File: src/rtl/play_game.sv
// Memory-match game core: 6x6 cursor, two-card select, reveal, match bookkeeping, LED compose.
// Latency: key/button edge acts at the sampling clock edge; LEDs are combinational from state registers.
// Backpressure: none; presses arriving while they cannot act (found card, SHOW, GAMEOVER) are dropped.
//
// Ports:
//   clock, resetN      rising-edge clock, asynchronous active-low reset
//   keys[3:0]          arrow keys {right, left, down, up}, active-high
//   A                  select button, active-high
//   LEDs[35:0]         one LED per grid position, index = row*6 + col

// LED composition and found-pair bookkeeping for the game core.
// Latency: LEDs combinational from registers; foundLocs/FP update on the edge set_found is high.
// Backpressure: none.
module play_game_led (
    input  logic        clock,
    input  logic        resetN,
    input  logic [5:0]  mem6x6,
    input  logic [5:0]  card1Loc,
    input  logic [5:0]  card2Loc,
    input  logic        card1_valid,
    input  logic        card2_valid,
    input  logic        set_found,
    input  logic        GO,
    output logic [35:0] LEDs,
    output logic [35:0] foundLocs,
    output logic        full_on_match,
    output logic        FP
);
    logic [35:0] memPosition;
    logic [35:0] card1LED;
    logic [35:0] card2LED;

    assign memPosition = 36'd1 << mem6x6;
    assign card1LED    = card1_valid ? (36'd1 << card1Loc) : 36'd0;
    assign card2LED    = card2_valid ? (36'd1 << card2Loc) : 36'd0;

    // True when marking the two shown cards would complete the board.
    assign full_on_match = &(foundLocs | card1LED | card2LED);

    assign LEDs = GO ? {36{1'b1}} : (memPosition | foundLocs | card1LED | card2LED);

    always_ff @(posedge clock or negedge resetN) begin
        if (!resetN) begin
            foundLocs <= 36'd0;
            FP        <= 1'b0;
        end else begin
            FP <= set_found;
            if (set_found) begin
                foundLocs <= foundLocs | card1LED | card2LED;
            end
        end
    end
endmodule

// Game core top: cursor movement, card selection FSM, reveal timer, game-over detection.
// Latency: presses act at the edge they are first sampled high; match result SHOW_CYCLES edges after card2.
// Backpressure: none; held inputs act once, ignored presses are not queued.
module play_game #(
    parameter int SHOW_CYCLES = 8
) (
    input  logic        clock,
    input  logic        resetN,
    input  logic [3:0]  keys,
    input  logic        A,
    output logic [35:0] LEDs
);
    localparam int CNT_W = (SHOW_CYCLES > 1) ? $clog2(SHOW_CYCLES) : 1;
    localparam logic [CNT_W-1:0] CNT_LAST = CNT_W'(SHOW_CYCLES - 1);

    typedef enum logic [1:0] {
        SEL1     = 2'd0,
        SEL2     = 2'd1,
        SHOW     = 2'd2,
        GAMEOVER = 2'd3
    } state_t;

    state_t          state;
    logic [5:0]      mem6x6;
    logic [5:0]      card1Loc;
    logic [5:0]      card2Loc;
    logic [5:0]      selectedCard;
    logic [5:0]      card1_pair;
    logic            card1_valid;
    logic            card2_valid;
    logic            pair_match;
    logic            GO;
    logic [CNT_W-1:0] show_cnt;

    logic [3:0]      keys_prev;
    logic            a_prev;
    logic [3:0]      key_edge;
    logic            a_edge;
    logic [5:0]      col;
    logic [5:0]      next_pos;
    logic            found_here;
    logic            show_last;
    logic            set_found;
    logic [35:0]     foundLocs;
    logic            full_on_match;
    logic            fp_pulse;
    logic            unused_fp;

    // The match pulse is for observation only; nothing in the core consumes it.
    assign unused_fp = fp_pulse;

    assign key_edge     = keys & ~keys_prev;
    assign a_edge       = A & ~a_prev;
    assign col          = mem6x6 % 6'd6;
    // Positions p and p+18 share a pair ID.
    assign selectedCard = (mem6x6 >= 6'd18) ? (mem6x6 - 6'd18) : mem6x6;
    assign found_here   = foundLocs[mem6x6];
    assign show_last    = (state == SHOW) && (show_cnt == CNT_LAST);
    assign set_found    = show_last && pair_match;

    // Priority is decided by which edge arrived, not by whether the move is legal:
    // an up edge on the top row blocks a simultaneous down/left/right.
    always_comb begin
        next_pos = mem6x6;
        if (key_edge[0]) begin
            if (mem6x6 >= 6'd6) next_pos = mem6x6 - 6'd6;
        end else if (key_edge[1]) begin
            if (mem6x6 < 6'd30) next_pos = mem6x6 + 6'd6;
        end else if (key_edge[2]) begin
            if (col != 6'd0) next_pos = mem6x6 - 6'd1;
        end else if (key_edge[3]) begin
            if (col != 6'd5) next_pos = mem6x6 + 6'd1;
        end
    end

    always_ff @(posedge clock or negedge resetN) begin
        if (!resetN) begin
            state       <= SEL1;
            mem6x6      <= 6'd0;
            card1Loc    <= 6'd0;
            card2Loc    <= 6'd0;
            card1_pair  <= 6'd0;
            card1_valid <= 1'b0;
            card2_valid <= 1'b0;
            pair_match  <= 1'b0;
            GO          <= 1'b0;
            show_cnt    <= '0;
            keys_prev   <= 4'd0;
            a_prev      <= 1'b0;
        end else begin
            keys_prev <= keys;
            a_prev    <= A;
            if (state != GAMEOVER) begin
                mem6x6 <= next_pos;
            end
            case (state)
                SEL1: begin
                    // Selection uses the pre-move cursor when A and an arrow coincide.
                    if (a_edge && !found_here) begin
                        card1Loc    <= mem6x6;
                        card1_pair  <= selectedCard;
                        card1_valid <= 1'b1;
                        state       <= SEL2;
                    end
                end
                SEL2: begin
                    if (a_edge && !found_here && (mem6x6 != card1Loc)) begin
                        card2Loc    <= mem6x6;
                        card2_valid <= 1'b1;
                        pair_match  <= (selectedCard == card1_pair);
                        show_cnt    <= '0;
                        state       <= SHOW;
                    end
                end
                SHOW: begin
                    if (show_last) begin
                        card1_valid <= 1'b0;
                        card2_valid <= 1'b0;
                        show_cnt    <= '0;
                        if (set_found && full_on_match) begin
                            GO    <= 1'b1;
                            state <= GAMEOVER;
                        end else begin
                            state <= SEL1;
                        end
                    end else begin
                        show_cnt <= show_cnt + 1'b1;
                    end
                end
                GAMEOVER: begin
                    GO <= 1'b1;
                end
                default: begin
                    state <= SEL1;
                end
            endcase
        end
    end

    play_game_led ledMod (
        .clock         (clock),
        .resetN        (resetN),
        .mem6x6        (mem6x6),
        .card1Loc      (card1Loc),
        .card2Loc      (card2Loc),
        .card1_valid   (card1_valid),
        .card2_valid   (card2_valid),
        .set_found     (set_found),
        .GO            (GO),
        .LEDs          (LEDs),
        .foundLocs     (foundLocs),
        .full_on_match (full_on_match),
        .FP            (fp_pulse)
    );
endmodule

File: config.mk
export PLATFORM = ihp-sg13g2
export DESIGN_NAME = play_game
export DESIGN_NICKNAME = d
export VERILOG_FILES = /design/src/rtl/play_game.sv
export SDC_FILE = /design/constraint.sdc
export NUM_CORES = 1
export LEC_CHECK = 0
export ABC_AREA = 1
export BUFFER_PORTS_ARGS = -buffer_cell sg13g2_buf_2
export CAP_MARGIN = 20
export CORE_ASPECT_RATIO = 1.1
export CORE_MARGIN = 30
export CORE_UTILIZATION = 35
export DETAILED_ROUTE_END_ITERATION = 10
export PLACE_DENSITY = 0.59
export SLEW_MARGIN = 25
export SYNTH_ARGS = -nofsm -noshare
export SYNTH_HDL_FRONTEND = slang
export SYNTH_SLANG_ARGS = --single-unit
File: constraint.sdc
create_clock -name clock -period 2.26 [get_ports clock]
set_input_delay 0.226 -clock clock [delete_from_list [all_inputs] [get_ports clock]]
set_output_delay 0.226 -clock clock [all_outputs]
set_load 0.02 [all_outputs]
==> flow_metrics.py, run 1 <==
metrics = {
    "run_status": {
        "status": "finished with violations",
        "violations": "fanout limit",
    },
    "synth": {
        "synth_most_common_cell": "nand2_1",
        "synth_top_cell_by_area": "dfrbpq_1",
        "synth_ff_type": "dfrbpq_1",
        "netlist_top_cells_area": "dfrbpq_1 (36%), nand2_1 (13%), nand3_1 (10%), a21oi_1 (5.8%), inv_1 (5.2%)",
        "synth-seq-cells": 73,
        "yosys_warnings": 1,
        "netlist_area_um2": 10100,
        "syn_avg_cell_area_um2": 12.8,
        "synthTopCellsByCount": "nand2_1 (180), nand3_1 (111), inv_1 (97)",
        "ys_seq_area_share_pct": 35.5,
        "synth.top_cell.area_share_pct": 35.5,
        "post_synth_inst_count": 786,
        "syn_nets": 793,
        "synth_cell_types": 35,
    },
    "sta": {
        "max_freq_mhz": 476,
        "finClkSkew_ns": 0.00637,
        "drv_fanout": 1,
        "hold_ws_ns": 0.0239,
        "maxSlewViolCount": 0,
        "tightest_slew_ns": 0.442,
        "hold_viol": 0,
        "setup_tns_ns": 0,
        "rsz0062_at_grt": "false",
        "period_minus_slack_ns": 2.10,
        "min_period_over_period_pct": 92.9,
        "setup_viol": 0,
        "slew_headroom_pct": 82.4,
    },
    "floorplanning": {
        "num_rows": 46,
        "fp.dieW_um": 222,
        "die_h_um": 238,
        "tap_cells": 0,
        "initial_utilization_pct": 35.9,
        "pin_count": 43,
        "core_um2": 28000,
        "die_area_um2": 52700,
    },
    "clock_network": {
        "clock_sinks": 73,
        "cts_root_buf": "buf_8",
        "h-tree-depth": 4,
        "cts_tree": "done",
        "ctsLongestPathBuffers": 2,
        "clock_latency_ns": 0.30,
        "cts_setup_buffers": 0,
        "cts_buffers": 17,
        "clk_pin_slew_ns": 0.03,
    },
    "finish": {
        "n_antenna_cell": 0,
        "fin_nets": 889,
        "syn2layout_area_growth_pct": 9.55,
        "post_route_cells_drive_above_1_share_pct": 13.2,
    },
    "routing": {
        "vias": 5694,
        "ant_nets": 0,
        "drt-vias-per-instance": 6.42,
        "wl_um": 25700,
        "drt_first_pass_iters": 5,
        "routedWlPerCell_um": 29.0,
        "drtIter0Drc": 417,
        "drc": 0,
    },
    "worst_setup_path": {
        "path_cells": "buf_1 > inv_1 > buf_1 > nor2_2 > buf_1 > a21oi_1 > nand2_1 > buf_2",
        "required_ns": 2.03,
        "critical_path_class": "flip-flop to primary output",
        "cpPeakStageDelay_ns": 0.26,
        "cp_data_arrival_time_ns": 1.87,
        "cpMostUsedCell": "buf_1",
        "cpMaxStageDelayCell": "dfrbpq_1",
        "crit_fanout": 8,
        "start_kind": "flip-flop",
        "end_kind": "primary output",
    },
    "worst_hold_path": {
        "hold_class": "primary input to flip-flop",
    },
    "global_route": {
        "grt_usage_pct": 6.54,
        "antenna_found_initial": 0,
        "gr-total-overflow": 0,
        "grt_pass1_vias": 5709,
        "grt_pass1_wl_um": 38600,
        "grt_max_degree": 17,
    },
    "place": {
        "port_buffers": 42,
        "place.gp.congestion": 0.589,
        "dp_hpwl_um": 21200,
    },
    "job": {
        "drv_cap": 0,
    },
    "power": {
        "ir_drop_v": 0.00545,
        "power_leakage_nw": 1100,
        "finalPower_w": 0.00599,
        "power_density_nw_per_um2": 543,
    },
}
worst max-delay path: cells and delay by family, from the launching register on:
family	cells	cell delay (ns)
AND/OR/NAND/NOR	2	0.19
AO/OA/AOI/OAI	1	0.13
buffers and inverters	5	0.99
flip-flops	1	0.26
kinds of logic (layout without fill, tap and decap cells):
family / count (synthesis) / in the layout / share of synthesized area [%]
AND/OR/NAND/NOR: 430 / 430 / 37.1
flip-flops: 73 / 73 / 35.5
XOR/XNOR: 11 / 11 / 1.59
buffers and inverters: 157 / 258 / 15.1
AO/OA/AOI/OAI: 115 / 115 / 10.8
layout make-up:
class	instances	area [um^2]
clock inverter	7	38.1
inverter	115	713
clock buffer	17	749
multi-input combinational	556	4980
sequential	73	3580
timing repair buffer	119	976
fill	1858	17000
routing by layer:
layer	wire [um]	GRT usage, %	vias to the layer above	part of all wire, %
Metal5	22	0	-	0.086
Metal4	1730	0.445	6	6.7
Metal2	12800	16.1	2647	50
Metal3	11200	10.2	216	44
Metal1	-	-	2825	-
registers in the layout, summed over array words and instances (netlist names):
signal and count:
ledMod.foundLocs 36, card1Loc 6, card2Loc 6, mem6x6 6, card1_pair 5, keys_prev 4
show_cnt 3, state 2, GO 1, a_prev 1, card1_valid 1, card2_valid 1
pair_match 1
report_power, final:
part	total [W]	internal [W]	switching, W
logic	0.00214	0.000643	0.00150
clock network	0.00152	0.00107	0.000456
registers	0.00232	0.00212	0.000200
final timing paths:
path                                              to     startpoint  depth (start not counted)  slack, ns
worst max-delay path                        LEDs[12]      mem6x6[3]                          8       0.16
worst min-delay path                    keys_prev[3]        keys[3]                          1       0.02
worst max register to register           card1Loc[0]      mem6x6[1]                         14       0.35
worst min register to register         card1_pair[3]  card1_pair[3]                          2       0.30
max in group asynchronous       ledMod.foundLocs[23]         resetN                          3       1.54
min in group asynchronous                   state[0]         resetN                          1       0.17
per-stage QoR:
step           utilization (%)  setup slack [ns]  std cells  instance area [um^2]
2_1_floorplan                -             0.895        786                 10100
3_3_place_gp              36.3             0.407        859                 10200
3_5_place_dp              36.3             0.399        859                 10200
4_1_cts                   39.2             0.146        885                 11000
5_1_grt                   39.3           0.00120        887                 11000
6_report                  39.3             0.161        887                 11000
repair_timing:
action / CTS / global route
hold endpoints to repair: 2 / 2
gates resized for setup: 0 / 0
hold buffers: 2 / 2
cell usage in the layout (no fill, tap or decap):
cell type      Yosys  final
xnor2_1           10     10
nand3_1          111    111
buf_16             4     16
nor2b_2            1      1
nor4_1            25     25
and3_1             1      1
nor2_2            14     14
nand4_1            2      2
nor3_1             6      6
buf_2              4     42
dfrbpq_1          73     73
inv_2              7      7
and2_1             1      1
nor4_2             7      7
a221oi_1           1      1
o21ai_1           34     34
buf_1             10     73
nor2b_1            3      3
nor2_1            51     51
nor3_2             7      7
a21oi_2            1      1
nand2_2           10     10
nand3b_1           3      3
inv_4              9      9
a21o_1             1      1
nand2b_1           7      7
a21oi_1           64     64
dlygate4sd3_1      0      4
inv_1             97    104
or2_1              1      1
xor2_1             1      1
a22oi_1           14     14
buf_8             18      1
nand2_1          180    180
inv_8              2      2
(Power assumes the default switching activity.)
==> run 2, diff against run 1 <==
==> constraint.sdc (replaced) <==
create_clock -name clock -period 2.26 [get_ports clock]
set_input_delay 0.226 -clock clock [delete_from_list [all_inputs] [get_ports clock]]
set_output_delay 0.226 -clock clock [all_outputs]
set_load 0.01 [all_outputs]
==> run 2 against run 1 <==
The run still ends with fanout limit unresolved. Power grew 0.27%. Register-to-register slack about the same. Non-clock buffer count unchanged. Core utilization unchanged. Sequential power barely moved. Sequential share of layout area did not move. Routed wire length grew 0.67%. Design area is the same. Fmax increased by 1.6%. Worst hold slack gained 0.0039 ns. Clock skew grew 0.0038 ns. Combinational power is essentially flat. Highest routed layer unchanged.
==> flow_metrics.py, run 2 (synthesis results as in run 1) <==
metrics = {
    "global_route": {
        "antenna_found_initial": 0,
        "gr-total-overflow": 0,
        "grt_max_degree": 17,
        "grt_pass1_vias": 5604,
        "grt_usage_pct": 6.54,
        "grt_pass1_wl_um": 38700,
    },
    "worst_setup_path": {
        "start_kind": "flip-flop",
        "required_ns": 2.03,
        "crit_fanout": 8,
        "reg2reg_depth": 14,
        "end_kind": "primary output",
        "critical_path_class": "flip-flop to primary output",
        "cp_data_arrival_time_ns": 1.84,
    },
    "power": {
        "power_density_nw_per_um2": 544,
        "power_leakage_nw": 1100,
        "ir_drop_v": 0.0286,
    },
    "routing": {
        "drc": 0,
        "wl_metal2_um": 12700,
        "routedWlPerCell_um": 29.2,
        "route.metal3.wl_um": 11100,
        "drt_first_pass_iters": 5,
        "ant_nets": 0,
        "drt-vias-per-instance": 6.37,
        "drtIter0Drc": 339,
        "wl_metal4_um": 2050,
        "vias": 5651,
        "wl_um": 25900,
    },
    "place": {
        "dp_hpwl_um": 21200,
        "postPlaceCellArea_um2": 10200,
        "place.gp.congestion": 0.584,
        "dpl.cell_count": 859,
        "port_buffers": 42,
    },
    "clock_network": {
        "ctsLongestPathBuffers": 2,
        "clock_sinks": 73,
        "cts_tree": "done",
        "clk_pin_slew_ns": 0.03,
        "clock_latency_ns": 0.30,
        "cts_root_buf": "buf_8",
        "h-tree-depth": 4,
        "cts_buffers": 17,
        "cts_resized": 0,
    },
    "floorplanning": {
        "fp.dieW_um": 222,
        "num_rows": 46,
        "die_area_um2": 52700,
        "core_um2": 28000,
        "initial_utilization_pct": 35.9,
        "tap_cells": 0,
        "pin_count": 43,
        "die_h_um": 238,
    },
    "job": {
        "drv_cap": 0,
    },
    "sta": {
        "period_minus_slack_ns": 2.07,
        "hold_viol": 0,
        "setup_viol": 0,
        "maxSlewViolCount": 0,
        "slew_headroom_pct": 82.1,
        "drv_fanout": 1,
        "min_period_over_period_pct": 91.4,
        "finClkSkew_ns": 0.0101,
        "setup_tns_ns": 0,
        "max_freq_mhz": 484,
        "tightest_slew_ns": 0.448,
        "hold_ws_ns": 0.0279,
        "rsz0062_at_grt": "false",
    },
    "worst_hold_path": {
        "hold_depth": 1,
        "hold_class": "primary input to flip-flop",
    },
    "run_status": {
        "status": "finished with violations",
        "violations": "fanout limit",
    },
    "finish": {
        "largest_reg_flops": 36,
        "post_route_cells_drive_above_1_share_pct": 13.2,
        "syn2layout_area_growth_pct": 9.55,
        "multi_input_area_um2": 4980,
        "layout_common_cells": "nand2_1 (180), nand3_1 (111), inv_1 (104), dfrbpq_1 (73), buf_1 (73)",
        "mostFrequentLayoutCell": "nand2_1",
        "regMostFlops": "ledMod.foundLocs",
        "design_area_um2": 11000,
        "stdcell_count": 887,
        "n_antenna_cell": 0,
        "utilization_pct": 39.3,
        "regArea_um2": 3580,
        "num-fill-cells": 1885,
        "fin_nets": 889,
    },
}
[run 2: cell counts in the layout (fill, tap and decap cells not counted)]
No cell type changed its count.
[run 2: final timing paths]
path	startpoint	slack, ns	endpoint
setup / recovery	mem6x6[3]	0.19	LEDs[31]
hold / removal	keys[2]	0.03	keys_prev[2]
hold reg to reg	card1_pair[4]	0.29	card1_pair[4]
max in group asynchronous	resetN	1.51	ledMod.foundLocs[17]
min in group asynchronous	resetN	0.17	card2Loc[4]
setup reg to reg	mem6x6[1]	0.34	card1Loc[3]
[run 2: power by group]
part           internal (W)  total (W)  switching [W]
sequential          0.00212    0.00233       0.000209
combinational      0.000644    0.00214        0.00150
clock               0.00107    0.00153       0.000464
total               0.00383    0.00600        0.00217
[run 2: area by class of cell]
cell class	count	share of cell area (%)
clock buffers	17	6.80
clock inverters	7	0.346
inverters	115	6.47
multi-input cells	556	45.1
flip-flops and latches	73	32.4
repair buffers	119	8.85
[run 2: metal layers]
layer / global-route usage (%) / vias to the layer above / part of all wire, %
Metal3: 10.3 / 238 / 43
Metal4: 0.445 / 8 / 7.9
Metal2: 16.0 / 2578 / 49
Metal5: 0 / - / 0.097
Metal1: - / 2827 / -
[run 2: timing repair]
action                    in CTS  in global routing
hold endpoints to repair       1                  3
setup buffers                  0                  0
hold buffers                   1                  3
[run 2: critical path: stages, from the launching register on]
cell and delay (ns):
dfrbpq_1 0.27, buf_1 0.22, inv_1 0.23, nor2_1 0.40
nand3_1 0.21, nand3_1 0.11, buf_2 0.10
[run 2: per-stage QoR]
step	total power (W)	worst slack, ns
after floorplan	0.00416	0.895
after global placement	0.00442	0.413
after detailed placement	0.00444	0.366
after CTS	0.00599	0.195
after global routing	0.00633	0.0573
final	0.00600	0.195
==> run 3, diff against run 2 <==
--- a/config.mk
+++ b/config.mk
@@ -11,8 +11,9 @@
 export CORE_ASPECT_RATIO = 1.1
 export CORE_MARGIN = 30
 export CORE_UTILIZATION = 35
+export CTS_BUF_LIST = sg13g2_buf_4 sg13g2_buf_8
 export DETAILED_ROUTE_END_ITERATION = 10
-export PLACE_DENSITY = 0.59
+export PLACE_DENSITY = 0.61
 export SLEW_MARGIN = 25
 export SYNTH_ARGS = -nofsm -noshare
 export SYNTH_HDL_FRONTEND = slang
==> constraint.sdc (replaced) <==
create_clock -name clock -period 1.9 [get_ports clock]
set_input_delay 0.19 -clock clock [delete_from_list [all_inputs] [get_ports clock]]
set_output_delay 0.19 -clock clock [all_outputs]
set_load 0.01 [all_outputs]
==> run 3 against run 2 <==
The flow still finishes with violations (fanout limit). Clock power shrank 28%. Sequential power grew 21%. Highest routed layer unchanged. Register-to-register slack lost 0.21 ns.
==> flow_metrics.py, run 3 (synthesis results as in run 1) <==
metrics = {
    "sta": {
        "drv_fanout": 1,
        "hold_viol": 0,
        "setup_viol": 0,
        "finClkSkew_ns": 0.00638,
        "slew_headroom_pct": 84.7,
        "period_minus_slack_ns": 1.77,
        "rsz0062_at_grt": "false",
        "fin_ws_ns": 0.133,
        "tightest_slew_ns": 0.384,
        "setup_tns_ns": 0,
        "max_freq_mhz": 566,
        "min_period_over_period_pct": 93.0,
        "maxSlewViolCount": 0,
    },
    "finish": {
        "regMostFlops": "ledMod.foundLocs",
        "syn2layout_area_growth_pct": 7.16,
        "n_antenna_cell": 0,
        "post_route_cells_drive_above_1_share_pct": 14.2,
        "layout_common_cells": "nand2_1 (180), nand3_1 (111), inv_1 (104), buf_1 (82), dfrbpq_1 (72)",
        "mostFrequentLayoutCell": "nand2_1",
        "fin_nets": 903,
        "largest_reg_flops": 36,
        "design_area_um2": 10800,
    },
    "global_route": {
        "gr-total-overflow": 0,
        "use_metal4_pct": 0,
        "grt_pass1_vias": 5632,
        "grt_util_metal2_pct": 15.6,
        "grt_max_degree": 17,
        "grt_usage_pct": 6.38,
        "metal3_usage_pct": 10.4,
        "antenna_found_initial": 0,
        "grt_pass1_wl_um": 38100,
        "grt-busiest-layer": "Metal2",
    },
    "worst_setup_path": {
        "critical_path_class": "flip-flop to flip-flop",
        "cp_data_arrival_time_ns": 1.88,
        "required_ns": 2.01,
        "end_kind": "flip-flop",
        "crit_fanout": 6,
        "start_kind": "flip-flop",
    },
    "power": {
        "ir_drop_v": 0.0154,
        "power_leakage_nw": 1100,
        "power_density_nw_per_um2": 602,
    },
    "floorplanning": {
        "pin_count": 43,
        "die_area_um2": 52700,
        "num_rows": 46,
        "fp.dieW_um": 222,
        "tap_cells": 0,
        "core_um2": 28000,
        "initial_utilization_pct": 35.9,
        "die_h_um": 238,
    },
    "routing": {
        "drc": 0,
        "wl_um": 25200,
        "drtIter0Drc": 361,
        "vias": 5683,
        "routedWlPerCell_um": 27.9,
        "ant_nets": 0,
        "drt-vias-per-instance": 6.31,
        "drt_first_pass_iters": 5,
    },
    "clock_network": {
        "cts_buffers": 17,
        "clock_latency_ns": 0.24,
        "cts_root_buf": "buf_8",
        "cts_tree": "done",
        "ctsLongestPathBuffers": 2,
        "cts_setup_buffers": 0,
        "h-tree-depth": 4,
        "clk_pin_slew_ns": 0.03,
        "clock_sinks": 73,
    },
    "place": {
        "dp_slack_ns": 0.150,
        "port_buffers": 42,
        "postPlaceCellArea_um2": 10300,
        "dp_hpwl_um": 20900,
        "place.gp.congestion": 0.522,
    },
    "worst_hold_path": {
        "hold_class": "primary input to flip-flop",
    },
    "job": {
        "drv_cap": 0,
    },
    "run_status": {
        "violations": "fanout limit",
        "status": "finished with violations",
    },
}
==> run 3: through the flow <==
stage	total power [W]	hold WS [ns]	utilization (%)	std cells
finish	0.00650	0.0488	38.5	901
global route	0.00690	0.0186	38.5	901
CTS	0.00647	0.0291	38.4	901
detailed placement	0.00536	0.290	36.9	877
global placement	0.00534	0.290	36.9	877
floorplan	0.00495	0.222	-	786
==> run 3: per-layer routing <==
layer | wire length, um | vias to the layer above
Metal3 | 11000 | 229
Metal2 | 12700 | 2592
Metal4 | 1480 | 4
Metal1 | - | 2858
Metal5 | 9 | -
==> run 3: final cells by class <==
class	count	area, um^2
repair buffers	133	1070
flip-flops and latches	73	3580
multi-input cells	556	4980
clock inverters	7	38.1
inverters	115	713
clock buffers	17	401
fillers	1912	17300
==> run 3: final timing paths <==
path	from	to	slack, ns	cells after the start
setup / recovery	card2Loc[2]	state[0]	0.13	13
hold / removal	keys[0]	keys_prev[0]	0.05	1
setup reg to reg	card2Loc[2]	state[0]	0.13	13
hold reg to reg	card1_pair[4]	card1_pair[4]	0.30	2
max in group asynchronous	resetN	ledMod.foundLocs[22]	1.25	3
min in group asynchronous	resetN	keys_prev[3]	0.17	1
==> run 3: power by group <==
group | switching [W] | internal, W
Combinational | 0.00177 | 0.000807
Clock | 0.000438 | 0.000661
Sequential | 0.000296 | 0.00252
Total | 0.00250 | 0.00399
==> run 3: critical path, cell delays in order (launching register included) <==
cell      delay [ns]
dfrbpq_1        0.22
buf_1           0.16
nor4_1          0.34
buf_1           0.14
nand2_1         0.05
nand3_1         0.07
nand2_1         0.06
nor2_1          0.06
nand2_1         0.06
nor2_1          0.10
nand3_1         0.21
nand2_1         0.07
nand2_1         0.06
nand2_1         0.03
==> run 3: repair_timing <==
action | CTS | global route
hold buffers | 0 | 0
setup endpoints to repair | 0 | 12
gates resized for setup | 0 | 3
hold endpoints to repair | 0 | 0
